This run uses the ASAP7 PDK with modified .lib files. The gates' delay, capacitance and power values were changed, so the results differ from those of the original ASAP7. The other PDK files (.lef, .gds, wire RC) are unchanged.

## config.mk

```make
export PLATFORM = asap7
export DESIGN_NAME = serial_add_ctrl_flat
export DESIGN_NICKNAME = d
export VERILOG_FILES = /design/src/rtl/serial_add_pkg.sv /design/src/rtl/serial_add_ctrl_if.sv /design/src/rtl/serial_add_ctrl_add_slice.sv /design/src/rtl/serial_add_ctrl.sv /design/src/flat_wrapper.sv
export SDC_FILE = /design/constraint.sdc
export NUM_CORES = 1
export LEC_CHECK = 0
export BC_NLDM_LIB_FILES = /design/modified/asap7sc7p5t_AO_RVT_FF_nldm_211120.lib /design/modified/asap7sc7p5t_INVBUF_RVT_FF_nldm_220122.lib /design/modified/asap7sc7p5t_OA_RVT_FF_nldm_211120.lib /design/modified/asap7sc7p5t_SIMPLE_RVT_FF_nldm_211120.lib /design/modified/asap7sc7p5t_SEQ_RVT_FF_nldm_220123.lib
export BUFFER_PORTS_ARGS = -buffer_cell BUFx2_ASAP7_75t_R
export CAP_MARGIN = 25
export CELL_PAD_IN_SITES_DETAIL_PLACEMENT = 0
export CELL_PAD_IN_SITES_GLOBAL_PLACEMENT = 2
export CORE_ASPECT_RATIO = 1.2
export CORE_MARGIN = 2
export CORE_UTILIZATION = 38
export CORNER = BC
export CTS_CLUSTER_DIAMETER = 5
export DETAILED_ROUTE_END_ITERATION = 10
export PLACE_DENSITY = 0.92
export SYNTH_ARGS = -nofsm -noshare
export SYNTH_HDL_FRONTEND = slang
export SYNTH_SLANG_ARGS = --single-unit
export TNS_END_PERCENT = 20
```

## constraint.sdc

```tcl
# times in ps, capacitances in fF
create_clock -name clk -period 280 [get_ports clk]
set_clock_uncertainty 15 [all_clocks]
set_input_delay 28 -clock clk [delete_from_list [all_inputs] [get_ports clk]]
set_output_delay 28 -clock clk [all_outputs]
set_load 2 [all_outputs]
```

## src/rtl/serial_add_pkg.sv

```systemverilog
// Shared constants for the time-shared serial adder controller.
// Latency: n/a (declarations only).
// Backpressure: n/a.
package serial_add_pkg;

  // FSM encoding, kept as plain 2-bit constants for legacy compatibility
  localparam logic [1:0] ST_IDLE = 2'd0;
  localparam logic [1:0] ST_RUN  = 2'd1;
  localparam logic [1:0] ST_DONE = 2'd2;

  // Default geometry: a 4-bit adder slice reused 4 times gives 16-bit operands
  localparam int SA_N     = 4;
  localparam int SA_WORDS = 4;

  // Counter width for the slice index, at least one bit even for WORDS=1
  function automatic int idx_width(input int words);
    return (words > 1) ? $clog2(words) : 1;
  endfunction

endpackage

```

## src/rtl/serial_add_ctrl_if.sv

```systemverilog
// Start/ready request bus and result bus of the serial adder controller.
// Latency: n/a (wiring only).
// Backpressure: requester may only issue start while ready is high.
interface serial_add_ctrl_if #(
  parameter int N     = 4,
  parameter int WORDS = 4
);
  localparam int W = N * WORDS;

  logic         start;
  logic         op_sub;
  logic         cin;
  logic [W-1:0] a;
  logic [W-1:0] b;
  logic         ready;
  logic         busy;
  logic         done;
  logic [W-1:0] sum;
  logic         cout;

  // Front end issuing requests
  modport master (
    output start, op_sub, cin, a, b,
    input  ready, busy, done, sum, cout
  );

  // Controller serving requests
  modport slave (
    input  start, op_sub, cin, a, b,
    output ready, busy, done, sum, cout
  );

endinterface

```

## src/rtl/serial_add_ctrl_add_slice.sv

```systemverilog
// Narrow ripple adder slice: {co, s} = x + y + ci.
// Latency: purely combinational.
// Backpressure: none.
module add_slice #(
  parameter int N = 4
) (
  input  logic [N-1:0] x,
  input  logic [N-1:0] y,
  input  logic         ci,
  output logic [N-1:0] s,
  output logic         co
);

  // Extend to N+1 bits so the carry-out falls out of the top bit
  assign {co, s} = {1'b0, x} + {1'b0, y} + {{N{1'b0}}, ci};

endmodule

```

## src/rtl/serial_add_ctrl.sv

```systemverilog
// Wide add/subtract by reusing one N-bit slice, LSB slice first, one slice per clock.
// Latency: WORDS cycles from accept to the one-cycle done pulse.
// Backpressure: ready only in IDLE/DONE; start is ignored while busy.
module serial_add_ctrl
  import serial_add_pkg::*;
#(
  parameter int N     = SA_N,
  parameter int WORDS = SA_WORDS
) (
  input logic clk,
  input logic rst_n,
  serial_add_ctrl_if.slave bus
);

  localparam int W    = N * WORDS;
  localparam int IDXW = idx_width(WORDS);
  localparam logic [IDXW-1:0] IDX_LAST = IDXW'(WORDS - 1);

  logic [1:0]      state_q;
  logic [W-1:0]    a_q;
  logic [W-1:0]    b_q;
  logic            carry_q;
  logic [IDXW-1:0] idx_q;
  logic [W-1:0]    sum_q;
  logic            cout_q;

  logic [N-1:0]    slice_x;
  logic [N-1:0]    slice_y;
  logic [N-1:0]    slice_s;
  logic            slice_co;
  logic            accept;
  logic            last;

  // A request is taken only when idle or in the single DONE cycle
  assign accept = bus.start && ((state_q == ST_IDLE) || (state_q == ST_DONE));
  assign last   = (idx_q == IDX_LAST);

  assign slice_x = a_q[idx_q*N +: N];
  assign slice_y = b_q[idx_q*N +: N];

  add_slice #(.N(N)) u_slice (
    .x  (slice_x),
    .y  (slice_y),
    .ci (carry_q),
    .s  (slice_s),
    .co (slice_co)
  );

  // FSM: IDLE -> RUN on accept, RUN -> DONE after the last slice, DONE -> RUN or IDLE
  always_ff @(posedge clk or negedge rst_n) begin
    if (!rst_n) begin
      state_q <= ST_IDLE;
    end else begin
      case (state_q)
        ST_IDLE: if (accept) state_q <= ST_RUN;
        ST_RUN:  if (last)   state_q <= ST_DONE;
        ST_DONE: state_q <= accept ? ST_RUN : ST_IDLE;
        default: state_q <= ST_IDLE;
      endcase
    end
  end

  // Operand capture at accept; subtract is folded into inverted B plus carry-in of 1
  always_ff @(posedge clk or negedge rst_n) begin
    if (!rst_n) begin
      a_q <= '0;
      b_q <= '0;
    end else if (accept) begin
      a_q <= bus.a;
      b_q <= bus.op_sub ? ~bus.b : bus.b;
    end
  end

  // Slice carry chain and index: seeded at accept, advanced once per RUN cycle
  always_ff @(posedge clk or negedge rst_n) begin
    if (!rst_n) begin
      carry_q <= 1'b0;
      idx_q   <= '0;
    end else if (accept) begin
      carry_q <= bus.op_sub ? 1'b1 : bus.cin;
      idx_q   <= '0;
    end else if (state_q == ST_RUN) begin
      carry_q <= slice_co;
      idx_q   <= last ? '0 : idx_q + 1'b1;
    end
  end

  // Result write-back: cleared at accept, filled slice by slice, held after DONE
  always_ff @(posedge clk or negedge rst_n) begin
    if (!rst_n) begin
      sum_q  <= '0;
      cout_q <= 1'b0;
    end else if (accept) begin
      sum_q  <= '0;
      cout_q <= 1'b0;
    end else if (state_q == ST_RUN) begin
      sum_q[idx_q*N +: N] <= slice_s;
      if (last) cout_q <= slice_co;
    end
  end

  assign bus.ready = (state_q == ST_IDLE) || (state_q == ST_DONE);
  assign bus.busy  = (state_q == ST_RUN);
  assign bus.done  = (state_q == ST_DONE);
  assign bus.sum   = sum_q;
  assign bus.cout  = cout_q;

endmodule

```

## src/flat_wrapper.sv

```systemverilog
// flat-port wrapper written by rule: the top's interface ports become plain ports
module serial_add_ctrl_flat import serial_add_pkg::*;
#(
  parameter int N     = SA_N,
  parameter int WORDS = SA_WORDS
)
  (clk, rst_n, bus_start, bus_op_sub, bus_cin, bus_a, bus_b, bus_ready, bus_busy, bus_done, bus_sum, bus_cout);
  serial_add_ctrl_if #(.N(N), .WORDS(WORDS)) bus_i ();
  input logic clk;
  input logic rst_n;
  input wire logic [$bits(bus_i.start)-1:0] bus_start;
  input wire logic [$bits(bus_i.op_sub)-1:0] bus_op_sub;
  input wire logic [$bits(bus_i.cin)-1:0] bus_cin;
  input wire logic [$bits(bus_i.a)-1:0] bus_a;
  input wire logic [$bits(bus_i.b)-1:0] bus_b;
  output wire logic [$bits(bus_i.ready)-1:0] bus_ready;
  output wire logic [$bits(bus_i.busy)-1:0] bus_busy;
  output wire logic [$bits(bus_i.done)-1:0] bus_done;
  output wire logic [$bits(bus_i.sum)-1:0] bus_sum;
  output wire logic [$bits(bus_i.cout)-1:0] bus_cout;
  assign bus_i.start = bus_start;
  assign bus_i.op_sub = bus_op_sub;
  assign bus_i.cin = bus_cin;
  assign bus_i.a = bus_a;
  assign bus_i.b = bus_b;
  assign bus_ready = bus_i.ready;
  assign bus_busy = bus_i.busy;
  assign bus_done = bus_i.done;
  assign bus_sum = bus_i.sum;
  assign bus_cout = bus_i.cout;
  serial_add_ctrl #(.N(N), .WORDS(WORDS)) u_core (.clk(clk), .rst_n(rst_n), .bus(bus_i));
endmodule
```

## asap7_excerpts/config.mk

```make
# Excerpt of asap7/config.mk
# A value set with ?= is a default, which the design's own settings replace.
export DONT_USE_CELLS          = *x1p*_ASAP7* *xp*_ASAP7*
export DONT_USE_CELLS          += SDF* ICG*
export PLACE_DENSITY ?= 0.60
export MIN_ROUTING_LAYER       ?= M2
export MIN_CLK_ROUTING_LAYER   ?= M4
export MAX_ROUTING_LAYER       ?= M7
```

## asap7_excerpts/tech.lef

```lef
# Excerpt of asap7/lef/asap7_tech_1x_201209.lef
LAYER M1
  TYPE ROUTING ;
  DIRECTION VERTICAL ;
  PITCH 0.036 ;
  WIDTH 0.018 ;
END M1
LAYER M2
  TYPE ROUTING ;
  DIRECTION HORIZONTAL ;
  WIDTH 0.018 ;
  PITCH 0.045 0.036 ;
END M2
LAYER M3
  TYPE ROUTING ;
  DIRECTION VERTICAL ;
  PITCH 0.036 ;
  WIDTH 0.018 ;
END M3
LAYER M4
  TYPE ROUTING ;
  DIRECTION HORIZONTAL ;
  PITCH 0.048 ;
  WIDTH 0.024 ;
END M4
LAYER M5
  TYPE ROUTING ;
  DIRECTION VERTICAL ;
  PITCH 0.048 ;
  WIDTH 0.024 ;
END M5
LAYER M6
  TYPE ROUTING ;
  DIRECTION HORIZONTAL ;
  PITCH 0.064 ;
  WIDTH 0.032 ;
END M6
LAYER M7
  TYPE ROUTING ;
  DIRECTION VERTICAL ;
  PITCH 0.064 ;
  WIDTH 0.032 ;
  TYPE ROUTING ;
  DIRECTION VERTICAL ;
END M7
# Excerpt of asap7/lef/asap7sc7p5t_28_R_1x_220121a.lef
SITE asap7sc7p5t
  CLASS CORE ;
  SIZE 0.054 BY 0.270 ;
END asap7sc7p5t
```

## asap7_excerpts/setRC.tcl

```tcl
# Excerpt of asap7/setRC.tcl
# kohm/um and fF/um, for estimates until the routed wires are extracted.
set_layer_rc -layer M2 -resistance 4.62311E-02 -capacitance 1.84542E-01
set_layer_rc -layer M3 -resistance 3.63251E-02 -capacitance 1.53955E-01
set_layer_rc -layer M4 -resistance 2.03083E-02 -capacitance 1.89434E-01
set_layer_rc -layer M5 -resistance 1.93005E-02 -capacitance 1.71593E-01
set_layer_rc -layer M6 -resistance 1.18619E-02 -capacitance 1.76146E-01
set_layer_rc -layer M7 -resistance 1.25311E-02 -capacitance 1.47030E-01
set_wire_rc -signal -resistance 3.23151E-02 -capacitance 1.73323E-01
set_wire_rc -clock -resistance 5.13971E-02 -capacitance 1.44549E-01
```

## asap7_excerpts/modified/cells.lib

```liberty
/* modified .lib (not the original values) */
/* An excerpt, not the whole library; the values are the modified ones that the flow read. Cells:
   for some kinds of gate, the type with the most instances after synthesis of the first run. Some
   cells of the worst setup path after synthesis of the first run are included. Delay tables are
   given for some arcs of that path, cut to the rows and columns near its slews and loads. Where
   several tables fit an arc's edges, the slowest sets its delay; tables that set no delay on this
   path are left out. The other tables are samples, cut to their first index points. Units and
   nominal conditions, the same in each file, are given once. Everything else is left out. */
/* /design/modified/asap7sc7p5t_AO_RVT_FF_nldm_211120.lib (modified) */
library (asap7sc7p5t_AO_RVT_FF_nldm_211120) {
  delay_model : table_lookup;
  capacitive_load_unit (1,ff);
  leakage_power_unit : "1pW";
  time_unit : "1ps";
  voltage_unit : "1V";
  nom_voltage : 0.77;
  lu_table_template (delay_template_7x7_x1) {
    variable_1 : input_net_transition;
    variable_2 : total_output_net_capacitance;
  }
  power_lut_template (power_template_7x7_x1) {
    variable_1 : input_transition_time;
    variable_2 : total_output_net_capacitance;
  }
  cell (AO21x1_ASAP7_75t_R) {
    area : 0.08748;
    leakage_power () {
      value : 68.0725;
    }
    pin (Y) {
      direction : output;
      function : "(A1 * A2) + (B)";
      timing () {
        related_pin : "B";
        timing_sense : positive_unate;
        timing_type : combinational;
        when : "(!A1 * A2)";
        cell_fall (delay_template_7x7_x1) {
          index_1 ("5, 10, 20");
          index_2 ("0.72, 1.44");
          values ( \
            "11.2394, 12.8767", \
            "12.0755, 13.7141", \
            "13.642, 15.2968" \
          );
        }
      }
      internal_power () {
        related_pin : "B";
        when : "(!A1 * !A2)";
        rise_power (power_template_7x7_x1) {
          index_1 ("5, 10");
          index_2 ("0.72, 1.44");
          values ( \
            "0.0971591, 0.10173", \
            "0.092494, 0.0962551" \
          );
        }
      }
    }
    pin (A1) {
      direction : input;
      capacitance : 0.452606;
    }
    pin (A2) {
      direction : input;
      capacitance : 0.462946;
    }
    pin (B) {
      direction : input;
      capacitance : 0.463158;
    }
  }
}
/* /design/modified/asap7sc7p5t_INVBUF_RVT_FF_nldm_220122.lib (modified) */
library (asap7sc7p5t_INVBUF_RVT_FF_nldm_211120) {
  lu_table_template (delay_template_7x7_x1) {
    variable_1 : input_net_transition;
    variable_2 : total_output_net_capacitance;
  }
  cell (BUFx2_ASAP7_75t_R) {
    area : 0.0729;
    leakage_power () {
      value : 91.3275;
    }
    pin (Y) {
      direction : output;
      function : "A";
    }
    pin (A) {
      direction : input;
      capacitance : 0.450093;
    }
  }
  cell (BUFx3_ASAP7_75t_R) {
    area : 0.08748;
    pin (Y) {
      direction : output;
      function : "A";
      timing () {
        related_pin : "A";
        timing_sense : positive_unate;
        timing_type : combinational;
        cell_fall (delay_template_7x7_x1) {
          index_1 ("5, 10");
          index_2 ("2.88, 5.76, 11.52, 23.04");
          values ( \
            "14.475, 17.3272, 22.3648, 31.8948", \
            "16.1708, 19.0159, 24.0555, 33.5999" \
          );
        }
      }
    }
    pin (A) {
      direction : input;
      capacitance : 0.54094;
    }
  }
  cell (INVx1_ASAP7_75t_R) {
    area : 0.04374;
    leakage_power () {
      value : 33.5947;
    }
    pin (Y) {
      direction : output;
      function : "!A";
      timing () {
        related_pin : "A";
        timing_sense : negative_unate;
        timing_type : combinational;
        cell_fall (delay_template_7x7_x1) {
          index_1 ("20, 40");
          index_2 ("1.44, 2.88");
          values ( \
            "6.19772, 8.75893", \
            "7.94019, 11.4035" \
          );
        }
      }
    }
    pin (A) {
      direction : input;
      capacitance : 0.656367;
    }
  }
}
/* /design/modified/asap7sc7p5t_OA_RVT_FF_nldm_211120.lib (modified) */
library (asap7sc7p5t_OA_RVT_FF_nldm_211120) {
  lu_table_template (delay_template_7x7_x1) {
    variable_1 : input_net_transition;
    variable_2 : total_output_net_capacitance;
  }
  cell (OA21x2_ASAP7_75t_R) {
    area : 0.10206;
    leakage_power () {
      value : 125.497;
    }
    pin (Y) {
      direction : output;
      function : "(A1 * B) + (A2 * B)";
      timing () {
        related_pin : "A2";
        timing_sense : positive_unate;
        timing_type : combinational;
        cell_fall (delay_template_7x7_x1) {
          index_1 ("5, 10");
          index_2 ("1.44, 2.88");
          values ( \
            "16.8908, 19.3758", \
            "18.2879, 20.7219" \
          );
        }
      }
    }
    pin (A1) {
      direction : input;
      capacitance : 0.636908;
    }
    pin (A2) {
      direction : input;
      capacitance : 0.667945;
    }
    pin (B) {
      direction : input;
      capacitance : 0.655411;
    }
  }
}
/* /design/modified/asap7sc7p5t_SIMPLE_RVT_FF_nldm_211120.lib (modified) */
library (asap7sc7p5t_SIMPLE_RVT_FF_nldm_250407) {
  lu_table_template (delay_template_7x7) {
    variable_1 : input_net_transition;
    variable_2 : total_output_net_capacitance;
  }
  power_lut_template (power_template_7x7) {
    variable_1 : input_transition_time;
    variable_2 : total_output_net_capacitance;
  }
  cell (AND2x2_ASAP7_75t_R) {
    area : 0.08748;
    pin (Y) {
      direction : output;
      function : "(A * B)";
      timing () {
        related_pin : "B";
        timing_sense : positive_unate;
        timing_type : combinational;
        cell_fall (delay_template_7x7) {
          index_1 ("20, 40");
          index_2 ("1.44, 2.88");
          values ( \
            "18.0188, 20.1578", \
            "22.6364, 24.9107" \
          );
        }
      }
    }
    pin (A) {
      direction : input;
      capacitance : 0.407179;
    }
    pin (B) {
      direction : input;
      capacitance : 0.415448;
    }
  }
  cell (AND3x1_ASAP7_75t_R) {
    area : 0.08748;
    cell_leakage_power : 68.3512;
    leakage_power () {
      value : 68.3512;
    }
    pin (Y) {
      direction : output;
      function : "(A * B * C)";
    }
    pin (A) {
      direction : input;
      capacitance : 0.470392;
    }
    pin (B) {
      direction : input;
      capacitance : 0.440962;
    }
    pin (C) {
      direction : input;
      capacitance : 0.4647;
    }
  }
  cell (FAx1_ASAP7_75t_R) {
    area : 0.20412;
    cell_leakage_power : 228.325;
    leakage_power () {
      value : 228.325;
    }
    pin (CON) {
      direction : output;
      function : "(!A * !B) + (!A * !CI) + (!B * !CI)";
      timing () {
        related_pin : "CI";
        timing_sense : negative_unate;
        timing_type : combinational;
        when : "(!A * B)";
        cell_rise (delay_template_7x7) {
          index_1 ("5, 10");
          index_2 ("0.72, 1.44, 2.88");
          values ( \
            "11.1841, 14.4063, 20.6904", \
            "12.3672, 15.6102, 21.9395" \
          );
        }
      }
    }
    pin (SN) {
      direction : output;
      function : "(A * B * !CI) + (A * !B * CI) + (!A * B * CI) + (!A * !B * !CI)";
    }
    pin (A) {
      direction : input;
      capacitance : 2.02285;
    }
    pin (B) {
      direction : input;
      capacitance : 2.21956;
    }
    pin (CI) {
      direction : input;
      capacitance : 1.63478;
    }
  }
  cell (NAND2x1_ASAP7_75t_R) {
    area : 0.08748;
    cell_leakage_power : 105.153;
    leakage_power () {
      value : 105.153;
    }
    pin (Y) {
      direction : output;
      function : "(!A) + (!B)";
      timing () {
        related_pin : "A";
        timing_sense : negative_unate;
        timing_type : combinational;
        cell_rise (delay_template_7x7) {
          index_1 ("5, 10, 20");
          index_2 ("0.72, 1.44, 2.88");
          values ( \
            "8.60798, 10.8305, 15.1507", \
            "10.4273, 12.6631, 17.0127", \
            "13.6467, 16.3069, 20.828" \
          );
        }
      }
      internal_power () {
        related_pin : "B";
        rise_power (power_template_7x7) {
          index_1 ("5, 10");
          index_2 ("0.72, 1.44");
          values ( \
            "0.233093, 0.254846", \
            "0.212594, 0.231467" \
          );
        }
      }
    }
    pin (A) {
      direction : input;
      capacitance : 1.11135;
    }
    pin (B) {
      direction : input;
      capacitance : 1.11297;
    }
  }
  cell (NOR2x1_ASAP7_75t_R) {
    area : 0.08748;
    cell_leakage_power : 50.9189;
    leakage_power () {
      value : 50.9189;
    }
    pin (Y) {
      direction : output;
      function : "(!A * !B)";
      timing () {
        related_pin : "A";
        timing_sense : negative_unate;
        timing_type : combinational;
        cell_rise (delay_template_7x7) {
          index_1 ("5, 10, 20");
          index_2 ("0.72, 1.44, 2.88");
          values ( \
            "5.97205, 7.63477, 10.8868", \
            "7.04476, 8.76055, 12.0289", \
            "8.42676, 10.4725, 14.1041" \
          );
        }
      }
    }
    pin (A) {
      direction : input;
      capacitance : 0.969602;
    }
    pin (B) {
      direction : input;
      capacitance : 0.982729;
    }
  }
  cell (OR3x1_ASAP7_75t_R) {
    area : 0.08748;
    cell_leakage_power : 77.9032;
    leakage_power () {
      value : 77.9032;
    }
    pin (Y) {
      direction : output;
      function : "(A) + (B) + (C)";
      timing () {
        related_pin : "A";
        timing_sense : positive_unate;
        timing_type : combinational;
        cell_rise (delay_template_7x7) {
          index_1 ("5, 10, 20");
          index_2 ("0.72, 1.44");
          values ( \
            "7.48915, 9.04958", \
            "8.54415, 10.1066", \
            "9.9852, 11.5701" \
          );
        }
      }
    }
    pin (A) {
      direction : input;
      capacitance : 0.705991;
    }
    pin (B) {
      direction : input;
      capacitance : 0.662242;
    }
    pin (C) {
      direction : input;
      capacitance : 0.697969;
    }
  }
  cell (TIEHIx1_ASAP7_75t_R) {
    area : 0.04374;
    cell_leakage_power : 1.37511;
    leakage_power () {
      value : 1.37511;
    }
    pin (H) {
      direction : output;
      function : "1";
    }
  }
  cell (XOR2x2_ASAP7_75t_R) {
    area : 0.16038;
    cell_leakage_power : 123.022;
    leakage_power () {
      value : 123.022;
    }
    pin (Y) {
      direction : output;
      function : "(A * !B) + (!A * B)";
      timing () {
        related_pin : "A";
        timing_sense : non_unate;
        timing_type : combinational;
        cell_rise (delay_template_7x7) {
          index_1 ("5, 10");
          index_2 ("1.44, 2.88, 5.76");
          values ( \
            "24.6444, 27.4026, 32.0978", \
            "26.2099, 28.9724, 33.6667" \
          );
        }
      }
    }
    pin (A) {
      direction : input;
      capacitance : 0.816577;
    }
    pin (B) {
      direction : input;
      capacitance : 0.887027;
    }
  }
}
/* /design/modified/asap7sc7p5t_SEQ_RVT_FF_nldm_220123.lib (modified) */
library (asap7sc7p5t_SEQ_RVT_FF_nldm_220123) {
  lu_table_template (delay_template_7x7) {
    variable_1 : input_net_transition;
    variable_2 : total_output_net_capacitance;
  }
  power_lut_template (passive_power_template_7x1) {
    variable_1 : input_transition_time;
  }
  cell (DFFASRHQNx1_ASAP7_75t_R) {
    area : 0.37908;
    leakage_power () {
      value : 270.753;
    }
    pin (QN) {
      direction : output;
      function : "IQN";
      timing () {
        related_pin : "CLK";
        timing_sense : non_unate;
        timing_type : rising_edge;
        cell_fall (delay_template_7x7) {
          index_1 ("5, 10, 20");
          index_2 ("1.44, 2.88, 5.76");
          values ( \
            "25.0732, 28.9891, 34.9617", \
            "26.0263, 29.9426, 35.9134", \
            "27.7598, 31.6814, 37.6526" \
          );
        }
      }
    }
    pin (CLK) {
      direction : input;
      capacitance : 0.352206;
      internal_power () {
        when : "(!D * !RESETN * !SETN * !QN)";
        rise_power (passive_power_template_7x1) {
          index_1 ("5, 10, 20");
          values ( \
            "0.4014, 0.395592, 0.389966" \
          );
        }
      }
    }
    pin (D) {
      direction : input;
      capacitance : 0.4364;
    }
    pin (RESETN) {
      direction : input;
      capacitance : 0.562036;
    }
    pin (SETN) {
      direction : input;
      capacitance : 0.815122;
    }
    ff (IQN,IQNN) {
      clear : "!SETN";
      clocked_on : "CLK";
      next_state : "!D";
      preset : "!RESETN";
    }
  }
}
```

The following results are with the modified .lib, not the original.
* Word level (Yosys, flattened, before mapping) *
Index checks and enable logic that the tools add are counted.

cells by class
  shift-type cells = 4
  $mul = 0
  eq/ne operators = 5
  magnitude comparators = 0
  bitwise gates (word level) = 1
  reduce and logical (&&, ||, !) cells = 7
  multiplexer cells = 17
  div/mod/pow operators = 0
  add/subtract/negate cells = 4

operators with widths
  kind                                                                      count
  16-bit two-way mux                                                        3
  4-bit negation with 34-bit output                                         1
  4-bit by 34-bit variable shift with 16-bit output (first input constant)  1
  4-bit by 34-bit variable part select with 16-bit output                   1
  16-bit by 5-bit variable part select with 4-bit output                    2
  16-bit bitwise mux                                                        1
  16-bit NOT                                                                1
  2-bit two-way mux                                                         5
  1-bit two-way mux                                                         7
  2-bit case mux with 3 select lines                                        1
  4-bit by 4-bit adder with 5-bit output                                    1
  5-bit by 1-bit adder with 5-bit output                                    1
  2-bit == test (second input constant)                                     2
  2-bit by 1-bit inequality test with 1-bit output (second input constant)  2
  2-bit AND reduction                                                       2
  2-bit nonzero test                                                        2
  2-bit by 1-bit adder with 2-bit output (second input constant)            1
  2-bit by 1-bit == test with 1-bit output (second input constant)          1
  2-bit logical NOT                                                         1
  1-bit logical AND                                                         1
  1-bit logical OR                                                          1

word-level totals
  memories kept = 0
  bits in writable memories = 0
  bits of input ports = 37
  memory bits (read-only) = 0
  word-level logic and storage cells = 45
  output and inout bits = 20
  latch bits = 0
  bits in registers = 54

* Depth between registers and ports, before layout *
Gate-level depths: netlist of the first run.

  word-level depth = 7
  mapped depth = 13
  gate-level depth less buffers = 10

* By module *
From an unflattened synthesis of the first run, not the netlist that was laid out.

unflattened totals
  cells, all modules = 313
  area, all modules = 45.256 µm²

modules (own cells, without submodules)
  module           cells an instance  area an instance (µm²)  times used  sequential area each (µm²)
  serial_add_ctrl  299                43.463                  1           20.470
  add_slice        14                 1.793                   1           0.000

* Least setup slack after synthesis of the first run *
No wires, ideal clock.

  kind = register to register
  start = register u_core.idx_q[0]
  end = register u_core.cout_q (netlist: u_core.bus.cout)
  stages on the path, launching flop included = 13
  library setup time = 9.0 ps
  data arrival time = 220.7 ps
  period minus slack after synthesis = 244.7 ps
  path slack = 35.3 ps
  path buffers = 3
  path through = DFFASRHQNx1 > BUFx12f > BUFx3 > BUFx2 > AND2x2 > AO21x1 > OA21x2 > FAx1 > INVx1 > FAx1 > MAJx2 > MAJx2 > AO21x1

on the way
  cells in the longest elaborated chain, start to end = 6

RTL lines
  item                                                                              RTL line                                      text
  from (decl)                                                                       serial_add_ctrl.sv:23                         logic [IDXW-1:0] idx_q;
  from (signal assigned)                                                            serial_add_ctrl.sv:84                         idx_q <= last ? '0 : idx_q + 1'b1;
  16-bit by 5-bit variable part select with 4-bit output, on equally long branches  serial_add_ctrl.sv:38, serial_add_ctrl.sv:39
  4-bit by 4-bit adder with 5-bit output                                            serial_add_ctrl_add_slice.sv:15               assign {co, s} = {1'b0, x} + {1'b0, y} + {{N{1'b0}}, ci};
  5-bit by 1-bit adder with 5-bit output                                            serial_add_ctrl_add_slice.sv:15
  1-bit two-way mux                                                                 serial_add_ctrl.sv:98                         if (last) cout_q <= slice_co;
  1-bit two-way mux                                                                 serial_add_ctrl.sv:96                         end else if (state_q == ST_RUN) begin
  1-bit two-way mux                                                                 serial_add_ctrl.sv:93                         end else if (accept) begin
  to (signal assigned)                                                              serial_add_ctrl.sv:98
  to (decl)                                                                         serial_add_ctrl.sv:25                         logic cout_q;

Parallel ways exist; a longest one is shown, timed or not. The select of a mux whose other input is x is not followed.
A chain may end at the register's enable or synchronous reset.

* Worst setup path in the final report of the first run *
Ends and elaborated chain as after synthesis.

* The excerpt's cells in the synthesized netlist of the first run *
cells by type
  cell                           count  area of all instances (µm²)
  DFFASRHQNx1                    54     20.470
  INVx1                          45     1.968
  AO21x1                         37     3.237
  NAND2x1                        30     2.624
  AND3x1                         20     1.750
  OA21x2                         18     1.837
  NOR2x1                         14     1.225
  BUFx2                          13     0.948
  XOR2x2                         9      1.443
  OR3x1                          7      0.612
  AND2x2                         6      0.525
  FAx1                           2      0.408
  BUFx3                          1      0.087
  TIEHIx1                        1      0.044
  types not in the excerpt (14)  47     6.590
  total                          304    43.769

* Worst setup path after synthesis of the first run, arc by arc *
No wires, ideal clock.

start of the path
  kind = register to register
  clock arrival at the launching flip-flop = 0.0 ps

arcs
  cell         timing arc  edges       input slew (ps)  load (fF)  cell delay (ps)
  DFFASRHQNx1  CLK->QN     rise->fall  0.0              2.03       25.7
  BUFx12f      A->Y        fall->fall  13.8             9.24       16.9
  BUFx3        A->Y        fall->fall  8.8              6.31       19.1
  BUFx2        A->Y        fall->fall  14.3             7.43       25.6
  AND2x2       B->Y        fall->fall  22.4             0.46       17.1
  AO21x1       B->Y        fall->fall  5.0              0.67       11.1
  OA21x2       A2->Y       fall->fall  5.2              2.22       18.3
  FAx1         B->CON      fall->rise  10.0             2.07       19.5
  INVx1        A->Y        rise->fall  32.8             1.63       7.7
  FAx1         CI->CON     fall->rise  9.5              2.00       17.9
  MAJx2        A->Y        rise->rise  31.8             1.06       19.0
  MAJx2        C->Y        rise->rise  7.1              0.93       13.9
  AO21x1       A2->Y       rise->rise  6.3              0.44       8.9

end of the path
  data arrival time = 220.7 ps
  required time = 256.0 ps
  path slack = 35.3 ps

The following results are with the modified .lib, not the original.
==> metrics.md, run 1 <==
| Metric | Value |
|---|---|
| Hold Fails Final Rpt | 0 |
| Most common cell in the netlist | DFFASRHQNx1 |
| Drt total wl | 858 um |
| Starting Density | 0.397 |
| Cell Area, Synth | ~44 um^2 |
| CP most frequent cell | MAJx2 |
| Vias in the first global route | 2846 |
| Setup TNS | 0 ps |
| GP Congestion | 0.563 |
| Setup-failing EPs final | 0 |
| Share of the synthesized area in the top cell type | 0.468 |
| Nets | 476 |
| CP Buf/Inv Count | 1 |
| Placed Instances | slightly below 500 |
| Post-synth top cells | DFFASRHQNx1 (54), INVx1 (45), AO21x1 (37) |
| Largest area contributor in the netlist | DFFASRHQNx1 |
| Post-synthesis cell count | a little over 300 |
| Maxcap violations | 0 |
| First-pass GRT wire length | 1400 um |
| Placed wire-length estimate | 667 um |
| Tot Pwr | 1.83 mW |
| Total CTS buffers | 5 |
| Worst-skew pair later-pin latency | 44 ps |
| CP cell instances | BUFx3 > NAND2x1 > OA211x2 > NOR2x1 > FAx1 > MAJx2 > MAJx2 > AO21x1 |
| Reg area | 20.5 um^2 |
| CP top delay family | adder cells |
| Die ar. | 217 um^2 |
| Setup Fix Bufs, Post-CTS | 0 |
| Area of the multi-input gates | around 20 um^2 |
| Max Root-Sink Buffers | 2 |
| Pin count of the biggest net entering global routing | 55 |
| TritonRoute pass-1 iters | 2 |
| Finished Layout Cells | 522 |
| Worst-path fanout max | 20 |
| Max Freq | 4350 MHz |
| Sequential-to-total area share from yosys stat | 0.468 |
| Port bufs | 56 |
| DR vias | 2985 |
| RSZ-0062 raised after global routing | no |
| Slew HR | 0.553 |
| CTS sink cnt | 54 |
| ANT cells | 0 |
| Post-cts resize count | 0 |
| Final Max Slew Viols | 0 |
| Pwr per Cell Area | 33600 nW/um^2 |
| Synthesis-stage register bit count | 54 |
| Die X | 13.8 um |
| Post-layout util | 0.493 |
| Max incr delay on CP | 53 ps |
| Crit Path Class | register to register |
| Share of cells above drive strength 1 | 0.374 |
| Final worst-path cycle share | 0.821 |
| Routed Antenna Nets | 0 |
| Synthesized area per cell | 0.144 um^2 |
| Static Leak | just over 30 nW |
| Filler cells | a little under 600 |
| Peak VDD IR | a little under 9000 uV |
| Crit path time final | about 230 ps |
| Core area | 110 um^2 |
| Crit start category | register |
| Run status | complete, no violations |
| Area grow syn2layout | 24.3% |
| Netlist cell types | 28 |
| Drc violations | 0 |
| Worst setup EP type | register |
| Required @ worst endpoint | 300 ps |
| Wire length per cell | 1.64 um |
| Row cnt | 42 |
| Crit-path slowest cell | DFFASRHQNx1 |
| CTS root buf | BUFx4 |
| HP Class | primary input to asynchronous set/reset pin |
| Ys async rst share | 1.00 |
| Die Y | between 15 and 20 um |
| Worst Max-Slew Pin Slew | 143 ps |
| Initial DRC count | 46 |
| Synthesis warning total | 1 |
| Routed vias/inst | 5.72 |
| Most used DFF post-synth | DFFASRHQNx1 |
| # H-tree levels | 2 |
| IO Pins | 57 |
| WHS | 2.93 ps |
| Worst-path clk slew | 18 ps |
| All-Layer GR Usage | 0.0490 |
| CTS tree | done |
| GRT overflow | 0 |
| Top post-synthesis cells by area | DFFASRHQNx1 (47%), AO21x1 (7.4%), NAND2x1 (6.0%), INVx1 (4.5%), OA21x2 (4.2%) |
| Critical path arrival | 250 ps |
[through the flow]
step                      cell area [um^2]  setup slack (ps)
final                                 54.4              50.1
after global routing                  54.4              43.4
after CTS                             54.3              50.6
after detailed placement              51.1              52.3
after global placement                51.1              57.2
after floorplan                       46.1              35.3
[kinds of logic after synthesis]
logic type,Yosys count,synth area share
xor+xnor,19,0.0706
simple gates,87,0.176
compound gates,77,0.185
other cells,1,0.000999
fa+ha+maj,4,0.0153
buf+inv,62,0.0846
flops,54,0.468
[layout make-up]
type,instances,area share
clock buffer,8,0.0182
inverter,45,0.0362
multi-input combinational,187,0.360
sequential,54,0.376
tap,84,0.0450
tie,54,0.0434
timing repair buffer,90,0.121
[worst paths after layout]
check	startpoint	end	slack [ps]	cells past startpoint
setup / recovery	u_core.idx_q[0]	u_core.bus.cout	50	8
hold / removal	rst_n	u_core.bus.sum[0]	3	1
setup reg to reg	u_core.idx_q[0]	u_core.bus.cout	50	8
hold reg to reg	u_core.a_q[3]	u_core.a_q[3]	15	2
max in group asynchronous	rst_n	u_core.a_q[1]	218	1
min in group clk	bus_a[4]	u_core.a_q[4]	3	4
[placed cells by master (no fill, tap or decap), drive strengths merged]
| cell type | n |
|---|---|
| BUF | 98 |
| DFFASRHQN | 54 |
| TIEHI | 54 |
| INV | 45 |
| AO21 | 39 |
| NAND2 | 30 |
| AND3 | 20 |
| OA21 | 18 |
| NOR2 | 14 |
| OA211 | 12 |
| XOR2 | 10 |
| XNOR2 | 9 |
| OR3 | 8 |
| AND2 | 6 |
| OR4 | 4 |
| OR2 | 4 |
| OAI21 | 4 |
| AO31 | 4 |
| MAJ | 2 |
| FA | 2 |
| AND4 | 1 |
[where the power goes]
group,internal [mW],switching [mW]
clock,0.117,0.0692
combinational,0.508,0.466
sequential,0.561,0.105
[what timing repair did]
action / 4_1_cts / 5_1_grt
hold endpoints to repair: 17 / 1
hold buffers: 31 / 1
endpoints found under the setup margin: 0 / 0
[per-layer routing]
metal | part of all wire | track usage | wire length [um]
M3 | 0.49 | 0.0997 | 424
M7 | 0 | 0 | 0
M6 | 0 | 0 | 0
M4 | 0.071 | 0.0159 | 61
M5 | 0.047 | 0.0186 | 40
M2 | 0.39 | 0.104 | 331
[sequential cells by signal, summed over array words and instances, names as in the netlist]
register and count:
u_core.b_q 16, u_core.state_q 2, u_core.carry_q 1, u_core.idx_q 2
u_core.bus.cout 1, u_core.a_q 16, u_core.bus.sum 16
No activity file was read; power rests on OpenSTA's default activity.
==> inputs of run 2 (changes only) <==
- ABC_AREA: unset -> 1
- clock period: 280 -> 220 ps (I/O delays scaled with it)
The following results are with the modified .lib, not the original.
==> run 2 against run 1 <==
Against the previous run:
- first-iteration DRC count increased by 78%
- utilization is 0.49 points higher
- non-clock buffer count up 37
- critical endpoint is now u_core.bus.sum[1]
- the run now ends with negative hold slack unresolved
==> metrics.md, run 2 <==
| Metric | Value |
|---|---|
| Die ar. | 234 um^2 (was 217 um^2) |
| Worst-skew pair later-pin latency | 45 ps (was 44 ps) |
| Required @ worst endpoint | 241 ps (was 300 ps) |
| HP Class | primary input to asynchronous set/reset pin (unchanged) |
| Post-layout util | 0.498 (was 0.493) |
| # H-tree levels | 2 (unchanged) |
| Most used DFF post-synth | DFFASRHQNx1 (unchanged) |
| TritonRoute pass-1 iters | 3 (was 2) |
| Drc violations | 0 (unchanged) |
| Sequential-to-total area share from yosys stat | 0.424 (was 0.468) |
| Share of cells above drive strength 1 | 0.339 (was 0.374) |
| Cell Area, Synth | 48.3 um^2 (was 43.8 um^2) |
| Worst-path fanout max | 5 (was 20) |
| Setup TNS | 0 ps (unchanged) |
| Starting Density | 0.389 (was 0.397) |
| Synthesis warning total | 1 (unchanged) |
| Failing checks | negative hold slack |
| Post-cts resize count | 0 (unchanged) |
| Pwr per Cell Area | 40800 nW/um^2 (was 33600 nW/um^2) |
| Crit path time final | 204 ps (was 230 ps) |
| CTS sink cnt | 54 (unchanged) |
| Post-synthesis cell count | 362 (was 304) |
| IO Pins | 57 (unchanged) |
| Hold Fails Final Rpt | 4 (was 0) |
| Post-synth top cells | INVx1 (85), NOR2x1 (71), DFFASRHQNx1 (54) (was DFFASRHQNx1 (54), INVx1 (45), AO21x1 (37)) |
| First-pass GRT wire length | 1530 um (was 1400 um) |
| Most frequent cells in the layout | BUFx2 (121), INVx1 (85), NOR2x1 (71), DFFASRHQNx1 (54), TIEHIx1 (54) (was BUFx2 (89), DFFASRHQNx1 (54), TIEHIx1 (54), INVx1 (45), AO21x1 (37)) |
| Largest area contributor in the netlist | DFFASRHQNx1 (unchanged) |
| Setup-failing EPs final | 0 (unchanged) |
| Nets | 572 (was 476) |
| Worst setup EP type | register (unchanged) |
| Final worst-path cycle share | 0.929 (was 0.821) |
| Worst Max-Slew Pin Slew | 140 ps (was 143 ps) |
| Area grow syn2layout | 28.0% (was 24.3%) |
| Slew HR | 0.562 (was 0.553) |
| Core area | 124 um^2 (was 110 um^2) |
| Max Root-Sink Buffers | 2 (unchanged) |
| RSZ-0062 raised after global routing | no (unchanged) |
| Netlist cell types | 27 (was 28) |
| CTS tree | done (unchanged) |
| GP Congestion | 0.561 (was 0.563) |
| Most common cell in the netlist | INVx1 (was DFFASRHQNx1) |
| Top post-synthesis cells by area | DFFASRHQNx1 (42%), NOR2x1 (13%), INVx1 (7.7%), AOI21x1 (6.5%), AO21x1 (5.8%) (was DFFASRHQNx1 (47%), AO21x1 (7.4%), NAND2x1 (6.0%), INVx1 (4.5%), OA21x2 (4.2%)) |
| Routed Antenna Nets | 0 (unchanged) |
| Synthesized area per cell | 0.133 um^2 (was 0.144 um^2) |
| Crit-path slowest cell | FAx1 (was DFFASRHQNx1) |
| Total CTS buffers | 5 (unchanged) |
| ANT cells | 0 (unchanged) |
| M4 WL | 52 um (was 61 um) |
| Crit Path Class | register to register (unchanged) |
| Pin count of the biggest net entering global routing | 55 (unchanged) |
| DR vias | 3258 (was 2985) |
| M2 wire length | 359 um (was 331 um) |
| Run status | finished with violations (was complete, no violations) |
| Port bufs | 56 (unchanged) |
| Routed vias/inst | 5.22 (was 5.72) |
| Maxcap violations | 0 (unchanged) |
| Die X | 14.3 um (was 13.8 um) |
| Initial DRC count | 82 (was 46) |
| Static Leak | 31.7 nW (was 30.3 nW) |
| M3 routed WL | 443 um (was 424 um) |
| Setup Fix Bufs, Post-CTS | 0 (unchanged) |
| Worst-path clk slew | 20 ps (was 18 ps) |
| Critical path arrival | 225 ps (was 250 ps) |
| Vias in the first global route | 3237 (was 2846) |
| CP Buf/Inv Count | 3 (was 1) |
| Placed wire-length estimate | 707 um (was 667 um) |
| Crit start category | register (unchanged) |
| CP top delay family | adder cells (unchanged) |
| Tot Pwr | 2.52 mW (was 1.83 mW) |
| All-Layer GR Usage | 0.0491 (was 0.0490) |
| Row cnt | 45 (was 42) |
| Share of the synthesized area in the top cell type | 0.424 (was 0.468) |
| Max Freq | 4900 MHz (was 4350 MHz) |
| Max incr delay on CP | 53 ps (about the same) |
| WHS | -2.28 ps (was 2.93 ps) |
| GRT overflow | 0 (unchanged) |
| Synthesis-stage register bit count | 54 (unchanged) |
| Drt total wl | 894 um (was 858 um) |
| CP cell instances | INVx6 > NOR2x1 > AO22x1 > AOI221x1 > FAx1 > INVx1 > FAx1 > AOI22x1 > INVx1 (was BUFx3 > NAND2x1 > OA211x2 > NOR2x1 > FAx1 > MAJx2 > MAJx2 > AO21x1) |
| Wire length per cell | 1.43 um (was 1.64 um) |
| Post-route cell area | 61.8 um^2 (was 54.4 um^2) |
| Commonest non-fill, non-tap cell in the layout | BUFx2 (unchanged) |
| Ys async rst share | 1.00 (unchanged) |
| Die Y | 16.3 um (was 15.8 um) |
| Peak VDD IR | 11600 uV (was 8840 uV) |
| CTS root buf | BUFx4 (unchanged) |
| Final Max Slew Viols | 0 (unchanged) |
| Placed cell area | 55.8 um^2 (was 51.1 um^2) |
## run 2: cell count changes in the layout (fill, tap and decap cells not counted), moves of 9 or more
cell	delta
NOR2x2	+9
INVx2	+10
BUFx2	+32
AOI22x1	+13
AOI21x1	+27
OA21x2	-16
NOR2x1	+57
INVx1	+40
OA211x2	-12
AND3x1	-13
NAND2x1	-30
## run 2: timing repair
item | CTS | global route
endpoints found under the setup margin | 0 | 0
endpoints found under the hold margin | 33 | 0
hold buffers | 65 | 0
## run 2: power by group
| part | internal (mW) | switching [mW] | total (mW) |
|---|---|---|---|
| clock | 0.197 | 0.0951 | 0.292 |
| sequential | 0.708 | 0.132 | 0.840 |
| combinational | 0.593 | 0.797 | 1.39 |
| total | 1.50 | 1.02 | 2.52 |
## run 2: worst paths after layout
check | cells past startpoint | to | slack (ps) | from
setup reg to reg | 9 | u_core.bus.sum[1] | 16 | u_core.idx_q[0]
setup / recovery | 9 | u_core.bus.sum[1] | 16 | u_core.idx_q[0]
hold reg to reg | 3 | u_core.bus.sum[8] | 11 | u_core.bus.sum[8]
min in group clk | 5 | u_core.b_q[11] | 3 | bus_b[11]
hold / removal | 1 | u_core.a_q[8] | -2 | rst_n
max in group asynchronous | 1 | u_core.b_q[13] | 167 | rst_n
## run 2: routing by layer
metal	global-route usage	part of all wire	vias up
M1	-	-	1363
M2	0.104	0.40	1754
M3	0.102	0.50	109
M4	0.0148	0.058	32
M5	0.0171	0.045	0
M6	0	0	0
M7	0	0	-
## run 2: area by class of cell
type | instances | area (um^2)
fillers | 672 | 62.2
multi-input cells | 195 | 21.2
flip-flops and latches | 54 | 20.5
repair buffers | 127 | 9.46
inverters | 96 | 4.42
well taps | 90 | 2.62
tie cells | 54 | 2.36
clock buffers | 7 | 1.18
clock inverters | 1 | 0.0729
## run 2: per-stage QoR
step	worst slack (ps)	std cells
floorplan	19.4	415
global placement	24.7	551
detailed placement	20.4	551
CTS	17.2	624
global route	10.3	624
finish	15.7	624
## run 2: logic make-up (layout without fill, tap and decap cells)
family / count (synthesis) / count (layout) / synth area share
adders and majority gates: 3 / 3 / 0.0112
AOI/OAI and AO/OA: 80 / 80 / 0.187
buffers and inverters: 112 / 231 / 0.136
DFF: 54 / 54 / 0.424
and+or+nand+nor: 95 / 95 / 0.185
other: 1 / 54 / 0.000906
xor gates and xnor gates: 17 / 17 / 0.0568
==> inputs of run 3 (changes only) <==
- RECOVER_POWER: unset -> 100
The following results are with the modified .lib, not the original.
==> run 3 against run 2 <==
Against the previous run:
- the run still ends with negative hold slack unresolved
- setup slack worse by 0.33 ps
- design area is 0.66% lower
- die area stayed put
- utilization is 0.33 points lower
- sequential share of layout area is 0.22 points higher
- global-route usage stayed put
- register-to-register slack hardly changed
- worst hold slack worse by 0.051 ps
- sequential power hardly changed
- critical path depth stayed put
- routed wire length is 0.34% higher
==> metrics.md, run 3 (synthesis results as in run 2) <==
| Metric | Value |
|---|---|
| Row cnt | 45 (unchanged) |
| Placed wire-length estimate | 707 um (unchanged) |
| Setup Fix Bufs, Post-CTS | 0 (unchanged) |
| Crit Path Class | register to register (unchanged) |
| Post-route cell area | 61.4 um^2 (was 61.8 um^2) |
| Pwr per Cell Area | 40400 nW/um^2 (was 40800 nW/um^2) |
| Crit path time final | 205 ps (was 204 ps) |
| Worst slack after detailed placement | 20.4 ps (unchanged) |
| Hold Fails Final Rpt | 4 (unchanged) |
| CP cell instances | INVx6 > NOR2x1 > AO22x1 > AOI221x1 > FAx1 > INVx1 > FAx1 > AOI22x1 > INVx1 (unchanged) |
| # H-tree levels | 2 (unchanged) |
| WHS | -2.33 ps (was -2.28 ps) |
| Routed Antenna Nets | 0 (unchanged) |
| Most frequent cells in the layout | BUFx2 (124), INVx1 (86), NOR2x1 (75), DFFASRHQNx1 (54), TIEHIx1 (54) (was BUFx2 (121), INVx1 (85), NOR2x1 (71), DFFASRHQNx1 (54), TIEHIx1 (54)) |
| Core area | 124 um^2 (unchanged) |
| Setup-failing EPs final | 0 (unchanged) |
| Static Leak | 31.2 nW (was 31.7 nW) |
| Die Y | 16.3 um (unchanged) |
| Max Root-Sink Buffers | 2 (unchanged) |
| CTS Hold Bufs | 65 (unchanged) |
| Share of cells above drive strength 1 | 0.330 (was 0.339) |
| Post-cts resize count | 0 (unchanged) |
| CP top delay family | adder cells (unchanged) |
| Worst-skew pair later-pin latency | 45 ps (about the same) |
| Setup TNS | 0 ps (unchanged) |
| Port bufs | 56 (unchanged) |
| First-pass GRT wire length | 1530 um (unchanged) |
| Area of the multi-input gates | 21.0 um^2 (was 21.2 um^2) |
| Crit-path slowest cell | FAx1 (unchanged) |
| Fin worst setup slack | 15.4 ps (was 15.7 ps) |
| Final worst-path cycle share | 0.930 (was 0.929) |
| Starting Density | 0.389 (unchanged) |
| Die X | 14.3 um (unchanged) |
| Required @ worst endpoint | 241 ps (about the same) |
| DR vias | 3277 (was 3258) |
| GRT overflow | 0 (unchanged) |
| Max incr delay on CP | 53 ps (about the same) |
| Peak VDD IR | 11400 uV (was 11600 uV) |
| Worst Max-Slew Pin Slew | 142 ps (was 140 ps) |
| Commonest non-fill, non-tap cell in the layout | BUFx2 (unchanged) |
| Crit start category | register (unchanged) |
| Run status | finished with violations (unchanged) |
| Routed vias/inst | 5.25 (was 5.22) |
| Initial DRC count | 78 (was 82) |
| IO Pins | 57 (unchanged) |
| Slew HR | 0.555 (was 0.562) |
| Filler cells | 677 (was 672) |
| All-Layer GR Usage | 0.0491 (unchanged) |
| CP Buf/Inv Count | 3 (unchanged) |
| TritonRoute pass-1 iters | 2 (was 3) |
| Reg area | 20.5 um^2 (unchanged) |
| Maxcap violations | 0 (unchanged) |
| Critical path arrival | 225 ps (about the same) |
| GP Congestion | 0.561 (unchanged) |
| HP Class | primary input to asynchronous set/reset pin (unchanged) |
| Worst setup EP type | register (unchanged) |
| Placed cell area | 55.8 um^2 (unchanged) |
| Worst-path fanout max | 5 (unchanged) |
| CTS root buf | BUFx4 (unchanged) |
| ANT cells | 0 (unchanged) |
| Wire length per cell | 1.44 um (was 1.43 um) |
| Vias in the first global route | 3237 (unchanged) |
| Area grow syn2layout | 27.2% (was 28.0%) |
| Nets | 572 (unchanged) |
| Max Freq | 4890 MHz (was 4900 MHz) |
| RSZ-0062 raised after global routing | no (unchanged) |
| Final Max Slew Viols | 0 (unchanged) |
| CTS tree | done (unchanged) |
| Failing checks | negative hold slack (unchanged) |
| Total CTS buffers | 5 (unchanged) |
| Pin count of the biggest net entering global routing | 55 (unchanged) |
| Die ar. | 234 um^2 (unchanged) |
| Worst-path clk slew | 20 ps (about the same) |
| Drt total wl | 897 um (was 894 um) |
| CTS sink cnt | 54 (unchanged) |
| Drc violations | 0 (unchanged) |
-- run 3: power breakdown --
group	switching [mW]	internal (mW)	total [mW]	leakage, nW
clock	0.0950	0.197	0.292	1.17
combinational	0.777	0.570	1.35	21.4
sequential	0.132	0.708	0.839	8.59
total	1.00	1.48	2.48	31.2
-- run 3: path summary, 6_finish.rpt --
kind	from	to	slack, ps	cells past startpoint
min reg2reg	u_core.bus.sum[8]	u_core.bus.sum[8]	11	3
max reg2reg	u_core.idx_q[0]	u_core.bus.sum[1]	15	9
max in group asynchronous	rst_n	u_core.b_q[13]	166	1
max	u_core.idx_q[0]	u_core.bus.sum[1]	15	9
min	rst_n	u_core.a_q[8]	-2	1
min in group clk	bus_b[11]	u_core.b_q[11]	3	5
-- run 3: metrics by stage --
stage / power (mW) / hold WS (ps) / utilization / std cells
after CTS: 2.55 / 0.734 / 0.498 / 624
after global placement: 2.17 / 10.6 / 0.450 / 551
after detailed placement: 2.18 / 11.0 / 0.450 / 551
final: 2.48 / -2.33 / 0.495 / 624
after floorplan: 2.06 / -3.48 / - / 415
after global routing: 2.60 / 1.66 / 0.495 / 624
-- run 3: per-layer routing --
layer / wire length [um] / global-route usage / up-vias
M6: 0 / 0 / 0
M7: 0 / 0 / -
M4: 51 / 0.0148 / 32
M1: - / - / 1363
M3: 446 / 0.102 / 109
M5: 39 / 0.0171 / 0
M2: 359 / 0.104 / 1773
-- run 3: final cells by class --
class,instances,area share
multi-input combinational,195,0.342
sequential,54,0.333
timing repair buffer,127,0.152
inverter,96,0.0717
tap,90,0.0428
tie,54,0.0385
clock buffer,7,0.0192
clock inverter,1,0.00119
